$ cat src/rtl/mc_cpu_pkg.sv
// Shared definitions for the multi-cycle MIPS-subset core: FSM states, opcode/funct
// constants, ALU op encoding and the decode helpers used by the control unit.
package mc_cpu_pkg;

  typedef enum logic [2:0] {
    StFetch,
    StDecode,
    StExec,
    StMem,
    StWb,
    StTrap
  } state_e;

  localparam logic [5:0] OP_RTYPE = 6'h00;
  localparam logic [5:0] OP_J     = 6'h02;
  localparam logic [5:0] OP_BEQ   = 6'h04;
  localparam logic [5:0] OP_BNE   = 6'h05;
  localparam logic [5:0] OP_ADDI  = 6'h08;
  localparam logic [5:0] OP_LW    = 6'h23;
  localparam logic [5:0] OP_SW    = 6'h2B;

  localparam logic [5:0] FN_ADD = 6'h20;
  localparam logic [5:0] FN_SUB = 6'h22;
  localparam logic [5:0] FN_AND = 6'h24;
  localparam logic [5:0] FN_OR  = 6'h25;
  localparam logic [5:0] FN_SLT = 6'h2A;

  typedef enum logic [2:0] {
    AluAdd,
    AluSub,
    AluAnd,
    AluOr,
    AluSlt
  } alu_op_e;

  // Non-R-type instructions all use the ALU as an adder (addi, lw/sw address).
  function automatic alu_op_e alu_control(logic [5:0] opcode, logic [5:0] funct);
    alu_op_e op;
    op = AluAdd;
    if (opcode == OP_RTYPE) begin
      case (funct)
        FN_SUB:  op = AluSub;
        FN_AND:  op = AluAnd;
        FN_OR:   op = AluOr;
        FN_SLT:  op = AluSlt;
        default: op = AluAdd;
      endcase
    end
    return op;
  endfunction

  function automatic logic is_legal(logic [5:0] opcode, logic [5:0] funct);
    case (opcode)
      OP_RTYPE: return funct inside {FN_ADD, FN_SUB, FN_AND, FN_OR, FN_SLT};
      OP_J, OP_BEQ, OP_BNE, OP_ADDI, OP_LW, OP_SW: return 1'b1;
      default: return 1'b0;
    endcase
  endfunction

endpackage

$ cat src/rtl/mc_cpu_ctrl.sv
// Control unit: multi-cycle FSM plus instruction decode, driving datapath selects and enables.
module mc_cpu_ctrl
  import mc_cpu_pkg::*;
(
  input  logic       clk,
  input  logic       rst_n,
  input  logic [5:0] opcode_i,
  input  logic [5:0] funct_i,
  input  logic       mem_ready_i,
  input  logic       a_eq_b_i,
  output state_e     state_o,
  output logic       mem_req_o,
  output logic       mem_we_o,
  output logic       addr_sel_alu_o,
  output logic       ir_we_o,
  output logic       ab_we_o,
  output logic       alu_we_o,
  output logic       alu_src_imm_o,
  output alu_op_e    alu_op_o,
  output logic       pc_branch_o,
  output logic       pc_jump_o,
  output logic       mdr_we_o,
  output logic       rf_we_o,
  output logic       dst_rt_o,
  output logic       wb_from_mdr_o,
  output logic       halted_o,
  output logic       instr_done_o
);

  state_e state_q, state_d;
  // Keeps mem_req low in the first cycle out of reset, since reset parks the FSM in fetch.
  logic   run_q;

  // State register and run flag.
  always_ff @(posedge clk or negedge rst_n) begin
    if (!rst_n) begin
      state_q <= StFetch;
      run_q   <= 1'b0;
    end else begin
      state_q <= state_d;
      run_q   <= 1'b1;
    end
  end

  // Next-state and control outputs.
  always_comb begin
    state_d         = state_q;
    mem_req_o       = 1'b0;
    mem_we_o        = 1'b0;
    addr_sel_alu_o  = 1'b0;
    ir_we_o         = 1'b0;
    ab_we_o         = 1'b0;
    alu_we_o        = 1'b0;
    pc_branch_o     = 1'b0;
    pc_jump_o       = 1'b0;
    mdr_we_o        = 1'b0;
    rf_we_o         = 1'b0;
    halted_o        = 1'b0;
    instr_done_o    = 1'b0;
    alu_op_o        = alu_control(opcode_i, funct_i);
    alu_src_imm_o   = (opcode_i != OP_RTYPE);
    dst_rt_o        = (opcode_i != OP_RTYPE);
    wb_from_mdr_o   = (opcode_i == OP_LW);
    unique case (state_q)
      StFetch: begin
        mem_req_o = run_q;
        if (run_q && mem_ready_i) begin
          ir_we_o = 1'b1;
          state_d = StDecode;
        end
      end
      StDecode: begin
        ab_we_o = 1'b1;
        state_d = is_legal(opcode_i, funct_i) ? StExec : StTrap;
      end
      StExec: begin
        case (opcode_i)
          OP_BEQ, OP_BNE: begin
            pc_branch_o  = (opcode_i == OP_BEQ) ? a_eq_b_i : !a_eq_b_i;
            instr_done_o = 1'b1;
            state_d      = StFetch;
          end
          OP_J: begin
            pc_jump_o    = 1'b1;
            instr_done_o = 1'b1;
            state_d      = StFetch;
          end
          OP_LW, OP_SW: begin
            alu_we_o = 1'b1;
            state_d  = StMem;
          end
          default: begin
            alu_we_o = 1'b1;
            state_d  = StWb;
          end
        endcase
      end
      StMem: begin
        mem_req_o      = 1'b1;
        mem_we_o       = (opcode_i == OP_SW);
        addr_sel_alu_o = 1'b1;
        if (mem_ready_i) begin
          if (opcode_i == OP_SW) begin
            instr_done_o = 1'b1;
            state_d      = StFetch;
          end else begin
            mdr_we_o = 1'b1;
            state_d  = StWb;
          end
        end
      end
      StWb: begin
        rf_we_o      = 1'b1;
        instr_done_o = 1'b1;
        state_d      = StFetch;
      end
      StTrap: begin
        halted_o = 1'b1;
      end
      default: state_d = StFetch;
    endcase
  end

  assign state_o = state_q;

endmodule

$ cat src/rtl/mc_cpu.sv
// Multi-cycle MIPS-subset core: datapath and register file around mc_cpu_ctrl.
// Optional feature macro: MC_CPU_PERF_EN adds perf_cycles / perf_instret counters.
module mc_cpu
  import mc_cpu_pkg::*;
#(
  parameter int unsigned       ADDR_W   = 32,
  parameter logic [ADDR_W-1:0] RESET_PC = '0,
  parameter int unsigned       NREG     = 32
) (
  input  logic              clk,
  input  logic              rst_n,
  output logic              mem_req,
  output logic              mem_we,
  output logic [ADDR_W-1:0] mem_addr,
  output logic [31:0]       mem_wdata,
  input  logic [31:0]       mem_rdata,
  input  logic              mem_ready,
  output logic              halted,
  output logic              dbg_wb_en,
  output logic [4:0]        dbg_wb_reg,
  output logic [31:0]       dbg_wb_data,
  output logic [ADDR_W-1:0] dbg_pc
`ifdef MC_CPU_PERF_EN
  ,
  output logic [31:0]       perf_cycles,
  output logic [31:0]       perf_instret
`endif
);

  localparam int unsigned RegIdxW = (NREG > 1) ? $clog2(NREG) : 1;

  logic [ADDR_W-1:0] pc_q, pc_d, target_q, target_d, jump_target;
  logic [31:0] ir_q, ir_d, a_q, a_d, b_q, b_d, alu_out_q, alu_out_d, mdr_q, mdr_d;
  logic [31:0] rf_q [NREG];
  logic [31:0] rf_d [NREG];

  state_e  state;
  alu_op_e alu_op;
  logic addr_sel_alu, ir_we, ab_we, alu_we, alu_src_imm, pc_branch, pc_jump;
  logic mdr_we, rf_we, dst_rt, wb_from_mdr, instr_done;

  logic [5:0]         opcode, funct;
  logic [4:0]         rs, rt, rd, dst;
  logic [RegIdxW-1:0] rs_idx, rt_idx, dst_idx;
  logic [31:0]        imm_sext, alu_b, alu_res, wb_data;

  assign opcode   = ir_q[31:26];
  assign rs       = ir_q[25:21];
  assign rt       = ir_q[20:16];
  assign rd       = ir_q[15:11];
  assign funct    = ir_q[5:0];
  assign imm_sext = {{16{ir_q[15]}}, ir_q[15:0]};
  assign dst      = dst_rt ? rt : rd;
  assign rs_idx   = rs[RegIdxW-1:0];
  assign rt_idx   = rt[RegIdxW-1:0];
  assign dst_idx  = dst[RegIdxW-1:0];
  assign wb_data  = wb_from_mdr ? mdr_q : alu_out_q;

  logic unused_shamt;
  assign unused_shamt = ^ir_q[10:6];

  if (ADDR_W > 26) begin : g_jump_wide
    assign jump_target = {pc_q[ADDR_W-1:26], ir_q[25:0]};
  end else begin : g_jump_narrow
    assign jump_target = ir_q[ADDR_W-1:0];
  end

  mc_cpu_ctrl u_ctrl (
    .clk            (clk),
    .rst_n          (rst_n),
    .opcode_i       (opcode),
    .funct_i        (funct),
    .mem_ready_i    (mem_ready),
    .a_eq_b_i       (a_q == b_q),
    .state_o        (state),
    .mem_req_o      (mem_req),
    .mem_we_o       (mem_we),
    .addr_sel_alu_o (addr_sel_alu),
    .ir_we_o        (ir_we),
    .ab_we_o        (ab_we),
    .alu_we_o       (alu_we),
    .alu_src_imm_o  (alu_src_imm),
    .alu_op_o       (alu_op),
    .pc_branch_o    (pc_branch),
    .pc_jump_o      (pc_jump),
    .mdr_we_o       (mdr_we),
    .rf_we_o        (rf_we),
    .dst_rt_o       (dst_rt),
    .wb_from_mdr_o  (wb_from_mdr),
    .halted_o       (halted),
    .instr_done_o   (instr_done)
  );

  // Shared ALU.
  always_comb begin
    alu_b = alu_src_imm ? imm_sext : b_q;
    case (alu_op)
      AluSub:  alu_res = a_q - alu_b;
      AluAnd:  alu_res = a_q & alu_b;
      AluOr:   alu_res = a_q | alu_b;
      AluSlt:  alu_res = {31'b0, ($signed(a_q) < $signed(alu_b))};
      default: alu_res = a_q + alu_b;
    endcase
  end

  // Datapath next-state; branch target is formed from the already-incremented PC.
  always_comb begin
    pc_d = pc_q;
    if (ir_we) begin
      pc_d = pc_q + ADDR_W'(1);
    end else if (pc_branch) begin
      pc_d = target_q;
    end else if (pc_jump) begin
      pc_d = jump_target;
    end
    ir_d      = ir_we ? mem_rdata : ir_q;
    a_d       = ab_we ? rf_q[rs_idx] : a_q;
    b_d       = ab_we ? rf_q[rt_idx] : b_q;
    target_d  = ab_we ? pc_q + ADDR_W'(imm_sext) : target_q;
    alu_out_d = alu_we ? alu_res : alu_out_q;
    mdr_d     = mdr_we ? mem_rdata : mdr_q;
    rf_d      = rf_q;
    if (rf_we && (dst_idx != '0)) begin
      rf_d[dst_idx] = wb_data;
    end
  end

  // Datapath and register file state.
  always_ff @(posedge clk or negedge rst_n) begin
    if (!rst_n) begin
      pc_q      <= RESET_PC;
      ir_q      <= '0;
      a_q       <= '0;
      b_q       <= '0;
      target_q  <= '0;
      alu_out_q <= '0;
      mdr_q     <= '0;
      rf_q      <= '{default: '0};
    end else begin
      pc_q      <= pc_d;
      ir_q      <= ir_d;
      a_q       <= a_d;
      b_q       <= b_d;
      target_q  <= target_d;
      alu_out_q <= alu_out_d;
      mdr_q     <= mdr_d;
      rf_q      <= rf_d;
    end
  end

  assign mem_addr    = addr_sel_alu ? alu_out_q[ADDR_W-1:0] : pc_q;
  assign mem_wdata   = b_q;
  assign dbg_wb_en   = rf_we && (dst_idx != '0);
  assign dbg_wb_reg  = dst;
  assign dbg_wb_data = wb_data;
  // Outside fetch the PC has already advanced past the instruction in flight.
  assign dbg_pc      = (state == StFetch) ? pc_q : pc_q - ADDR_W'(1);

`ifdef MC_CPU_PERF_EN
  logic [31:0] perf_cycles_q, perf_cycles_d, perf_instret_q, perf_instret_d;

  // Performance counter next-state.
  always_comb begin
    perf_cycles_d  = halted ? perf_cycles_q : perf_cycles_q + 32'd1;
    perf_instret_d = instr_done ? perf_instret_q + 32'd1 : perf_instret_q;
  end

  // Performance counter registers.
  always_ff @(posedge clk or negedge rst_n) begin
    if (!rst_n) begin
      perf_cycles_q  <= '0;
      perf_instret_q <= '0;
    end else begin
      perf_cycles_q  <= perf_cycles_d;
      perf_instret_q <= perf_instret_d;
    end
  end

  assign perf_cycles  = perf_cycles_q;
  assign perf_instret = perf_instret_q;
`else
  logic unused_instr_done;
  assign unused_instr_done = instr_done;
`endif

endmodule

$ cat config.mk
export PLATFORM = ihp-sg13g2
export DESIGN_NAME = mc_cpu
export DESIGN_NICKNAME = d
export VERILOG_FILES = /design/src/rtl/mc_cpu_pkg.sv /design/src/rtl/mc_cpu_ctrl.sv /design/src/rtl/mc_cpu.sv
export SDC_FILE = /design/constraint.sdc
export NUM_CORES = 2
export LEC_CHECK = 0
export BUFFER_PORTS_ARGS = -buffer_cell sg13g2_buf_2
export CAP_MARGIN = 25
export CORE_AREA = 18 18 503 506
export CTS_CLUSTER_DIAMETER = 200
export DETAILED_ROUTE_END_ITERATION = 10
export DIE_AREA = 0 0 521 524
export PLACE_DENSITY = 0.82
export SETUP_SLACK_MARGIN = 0.02
export SLEW_MARGIN = 20
export SYNTH_ARGS = -nofsm -noshare
export SYNTH_HDL_FRONTEND = slang
export SYNTH_SLANG_ARGS = --single-unit
$ cat constraint.sdc
create_clock -name clk -period 3.4 [get_ports clk]
set_input_delay 0.34 -clock clk [delete_from_list [all_inputs] [get_ports clk]]
set_output_delay 0.34 -clock clk [all_outputs]
set_load 0.05 [all_outputs]
==> impl_metrics.env <==
export IMPL_outcome="finished with violations"
export IMPL_violations="fanout limit"
export IMPL_drtIter0Drc=6513
export IMPL_crit_family="compound AO/OA/AOI/OAI gates"
export IMPL_cap_violations=0
export IMPL_drc_errors=0
export IMPL_cpPeakStageDelay_ns=0.22
export IMPL_rsz0062_at_grt="yes"
export IMPL_numCtsBuffers=202
export IMPL_rows=128
export IMPL_crit_buf_inv=4
export IMPL_seq_area_frac_synth=0.464
export IMPL_htree_num_levels=5
export IMPL_required_ns=3.70
export IMPL_area_delta_synth_final_pct=10.9
export IMPL_ys_seq_elements=1220
export IMPL_placed_area_um2=133000
export IMPL_dieArea_um2=273000
export IMPL_place_hpwl_mm=254
export IMPL_synth_area_leaders="dfrbpq_1 (46%), mux4_1 (16%), o21ai_1 (6.2%), a21oi_1 (5.1%), nand2_1 (4.4%)"
export IMPL_period_share=0.968
export IMPL_die_w_um=521
export IMPL_start_util=0.550
export IMPL_grt_max_degree=17
export IMPL_period_needed_ns=3.29
export IMPL_postSynthCellCount=7023
export IMPL_track_usage=0.156
export IMPL_reg2regPathDepth=20
export IMPL_syn_avg_cell_area_um2=18.3
export IMPL_cts_sinks=1220
export IMPL_drt_wl_total_mm=342
export IMPL_p_per_area_nw_per_um2=518
export IMPL_synth_area_um2=129000
export IMPL_synth_top_area_cell="dfrbpq_1"
export IMPL_end_kind="register"
export IMPL_gp_congestion=0.588
export IMPL_worst_pin_slew_ns=1.13
export IMPL_gr_total_overflow=0
export IMPL_clkTransAtPathRegs_ns=0.03
export IMPL_ir_worst_vdd_v=0.00815
export IMPL_cts_tree="done"
export IMPL_critical_path_class="register to register"
export IMPL_numPortBuffers=171
export IMPL_grt_pass1_wl_mm=492
export IMPL_synth_distinct_cells=43
export IMPL_cp_max_fo=8
export IMPL_syn_nets=7058
export IMPL_wl_metal4_mm=40.0
export IMPL_antenna_found_initial=1
export IMPL_start_kind="register"
export IMPL_setup_violations=0
export IMPL_synthFlopType="dfrbpq_1"
export IMPL_power_leakage_nw=6880
export IMPL_clock_latency_ns=0.44
export IMPL_via_per_inst=8.17
export IMPL_dr_max_layer_used="Metal5"
export IMPL_routedWlPerCell_um=43.7
export IMPL_path_depth=20
export IMPL_core_um2=234000
export IMPL_wl_metal3_mm=148
export IMPL_die_h_um=524
export IMPL_finalMaxSlewViolations=0
export IMPL_grt_pass1_vias=59170
export IMPL_drv_fanout=2
export IMPL_hold_buffers=0
export IMPL_synth_warnings=1
export IMPL_hp_class="input port to register"
export IMPL_wl_metal2_mm=152
export IMPL_totalNegativeSetupSlack_ns=0
export IMPL_stdcell_area_um2=143000
export IMPL_dr_pass1_iters=7
export IMPL_synth_top_area_frac=0.464
export IMPL_vias=63959
export IMPL_final_common_cell="dfrbpq_1"
export IMPL_cpMaxStageDelayCell="dfrbpq_1"
export IMPL_critPathArrivalTime_ns=3.59
export IMPL_r2r_end="alu_out_q[31]"
export IMPL_tap_cells=0
export IMPL_skew_ns=0.0241
export IMPL_cts_root_buf="buf_16"
export IMPL_final_cell_mix="dfrbpq_1 (1215), buf_1 (1149), o21ai_1 (875), nand2_1 (773), a21oi_1 (724)"
export IMPL_crit_chain="nor3_2 > buf_2 > buf_2 > nand3_1 > buf_1 > a21o_1 > a221oi_1 > a221oi_1 > nor2b_1 > or3_1 > nand3_1 > nand4_1 > a21o_1 > a221oi_1 > buf_2 > a21o_1 > a21oi_1 > o21ai_1 > mux2_1 > o21ai_1"
export IMPL_endpoint="alu_out_q[31]"
export IMPL_nNetsFinal=7847
export IMPL_max_freq_mhz=304
export IMPL_ant_nets=0
export IMPL_drive_above_1_share=0.0775
export IMPL_r2r_start="ir_q[31]"
export IMPL_regToRegSetupSlack_ns=0.11
export IMPL_io_pins=172
export IMPL_startpoint="ir_q[31]"
export IMPL_cts_buffer_depth=4
export IMPL_final_hold_viol_count=0
export IMPL_max_slew_margin=0.548
==> stage by stage <==
stage                     power (W)   util  cells  setup WS [ns]  hold slack, ns
after floorplan              0.0512      -   7023          0.448           0.262
after global placement       0.0580  0.566   7537         0.0937           0.271
after detailed placement     0.0590  0.566   7539        -0.0785           0.277
after CTS                    0.0729  0.608   7799         0.0221         0.00283
after global routing         0.0762  0.609   7818        -0.0926          0.0176
final                        0.0739  0.609   7824          0.110          0.0986
==> kinds of logic (layout without fill, tap and decap cells) <==
group                  Yosys count  after routing  synth area share
AND/OR/NAND/NOR               1963           1963             0.121
AO/OA/AOI/OAI                 1846           1846             0.137
flip-flops                    1220           1220             0.464
buffers and inverters         1050           1845            0.0654
multiplexers                   767            767             0.193
XOR/XNOR                       176            176            0.0198
other                            1              7         0.0000563
==> synthesized netlist by cell type (3+ instances only) <==
cell	instances
buf_16	6
nor2_1	684
nor2_2	6
a221oi_1	74
buf_1	751
nand2b_1	84
inv_1	151
nand3b_1	9
nor3_1	67
xnor2_1	125
nand4_1	32
nor3_2	10
mux4_1	546
buf_8	29
or2_1	39
nand2_1	774
a21oi_2	11
nor4_2	6
nand3_1	60
o21ai_1	875
nor2b_1	82
and3_1	15
mux2_1	221
and2_1	41
xor2_1	51
or4_1	3
and4_1	13
a22oi_1	97
buf_2	79
or3_1	9
a21o_1	57
nor4_1	22
dfrbpq_1	1220
buf_4	32
a21oi_1	730
==> worst reg2reg max path: cells and delay by family, from the launching register on <==
family	cells	stage delay [ns]
simple gates	6	0.96
compound gates	9	1.23
flops	1	0.22
mux	1	0.19
buf+inv	4	0.57
==> layer usage <==
metal	vias to the layer above	track usage
Metal2	30720	0.373
Metal4	147	0.0227
Metal5	-	0.00266
Metal3	5090	0.238
Metal1	28002	-
==> report_power, final <==
part | switching [W] | internal, W
combinational | 0.0160 | 0.0141
sequential | 0.00339 | 0.0269
clock | 0.00458 | 0.00895
==> area by class of cell <==
class	count	area, um^2
Multi-Input combinational cell	4752	60700
Timing Repair Buffer	1482	12000
Fill cell	10524	91500
Sequential cell	1220	59800
Clock inverter	1	10.9
Tie cell	1	7.26
Clock buffer	209	9480
Inverter	153	838
Antenna cell	6	32.7
==> sequential cells by signal, indices dropped and copies added (netlist names) <==
name and cells:
a_q 32, alu_out_q 32, ir_q 32, mdr_q 32, mem_wdata 32, pc_q 32, rf_q 992, target_q 32
u_ctrl.run_q 1, u_ctrl.state_o 3
==> repair_timing <==
item                                    CTS  global route
setup buffers                            50            32
endpoints found under the setup margin   13            53
gates resized for setup                   8            29
pin swaps                                10            26
==> how the worst min path moves through the flow <==
stage          slack [ns]  cells after the start           end     startpoint
5_1_grt              0.02                      2      ir_q[18]  mem_rdata[18]
4_1_cts             0.003                      3       ir_q[7]   mem_rdata[7]
3_3_place_gp         0.27                      2        a_q[4]         a_q[4]
6_report              0.1                      3       ir_q[3]   mem_rdata[3]
3_5_place_dp         0.28                      2        a_q[6]         a_q[6]
2_1_floorplan        0.26                      2  target_q[30]   target_q[30]
(Power assumes the default switching activity.)
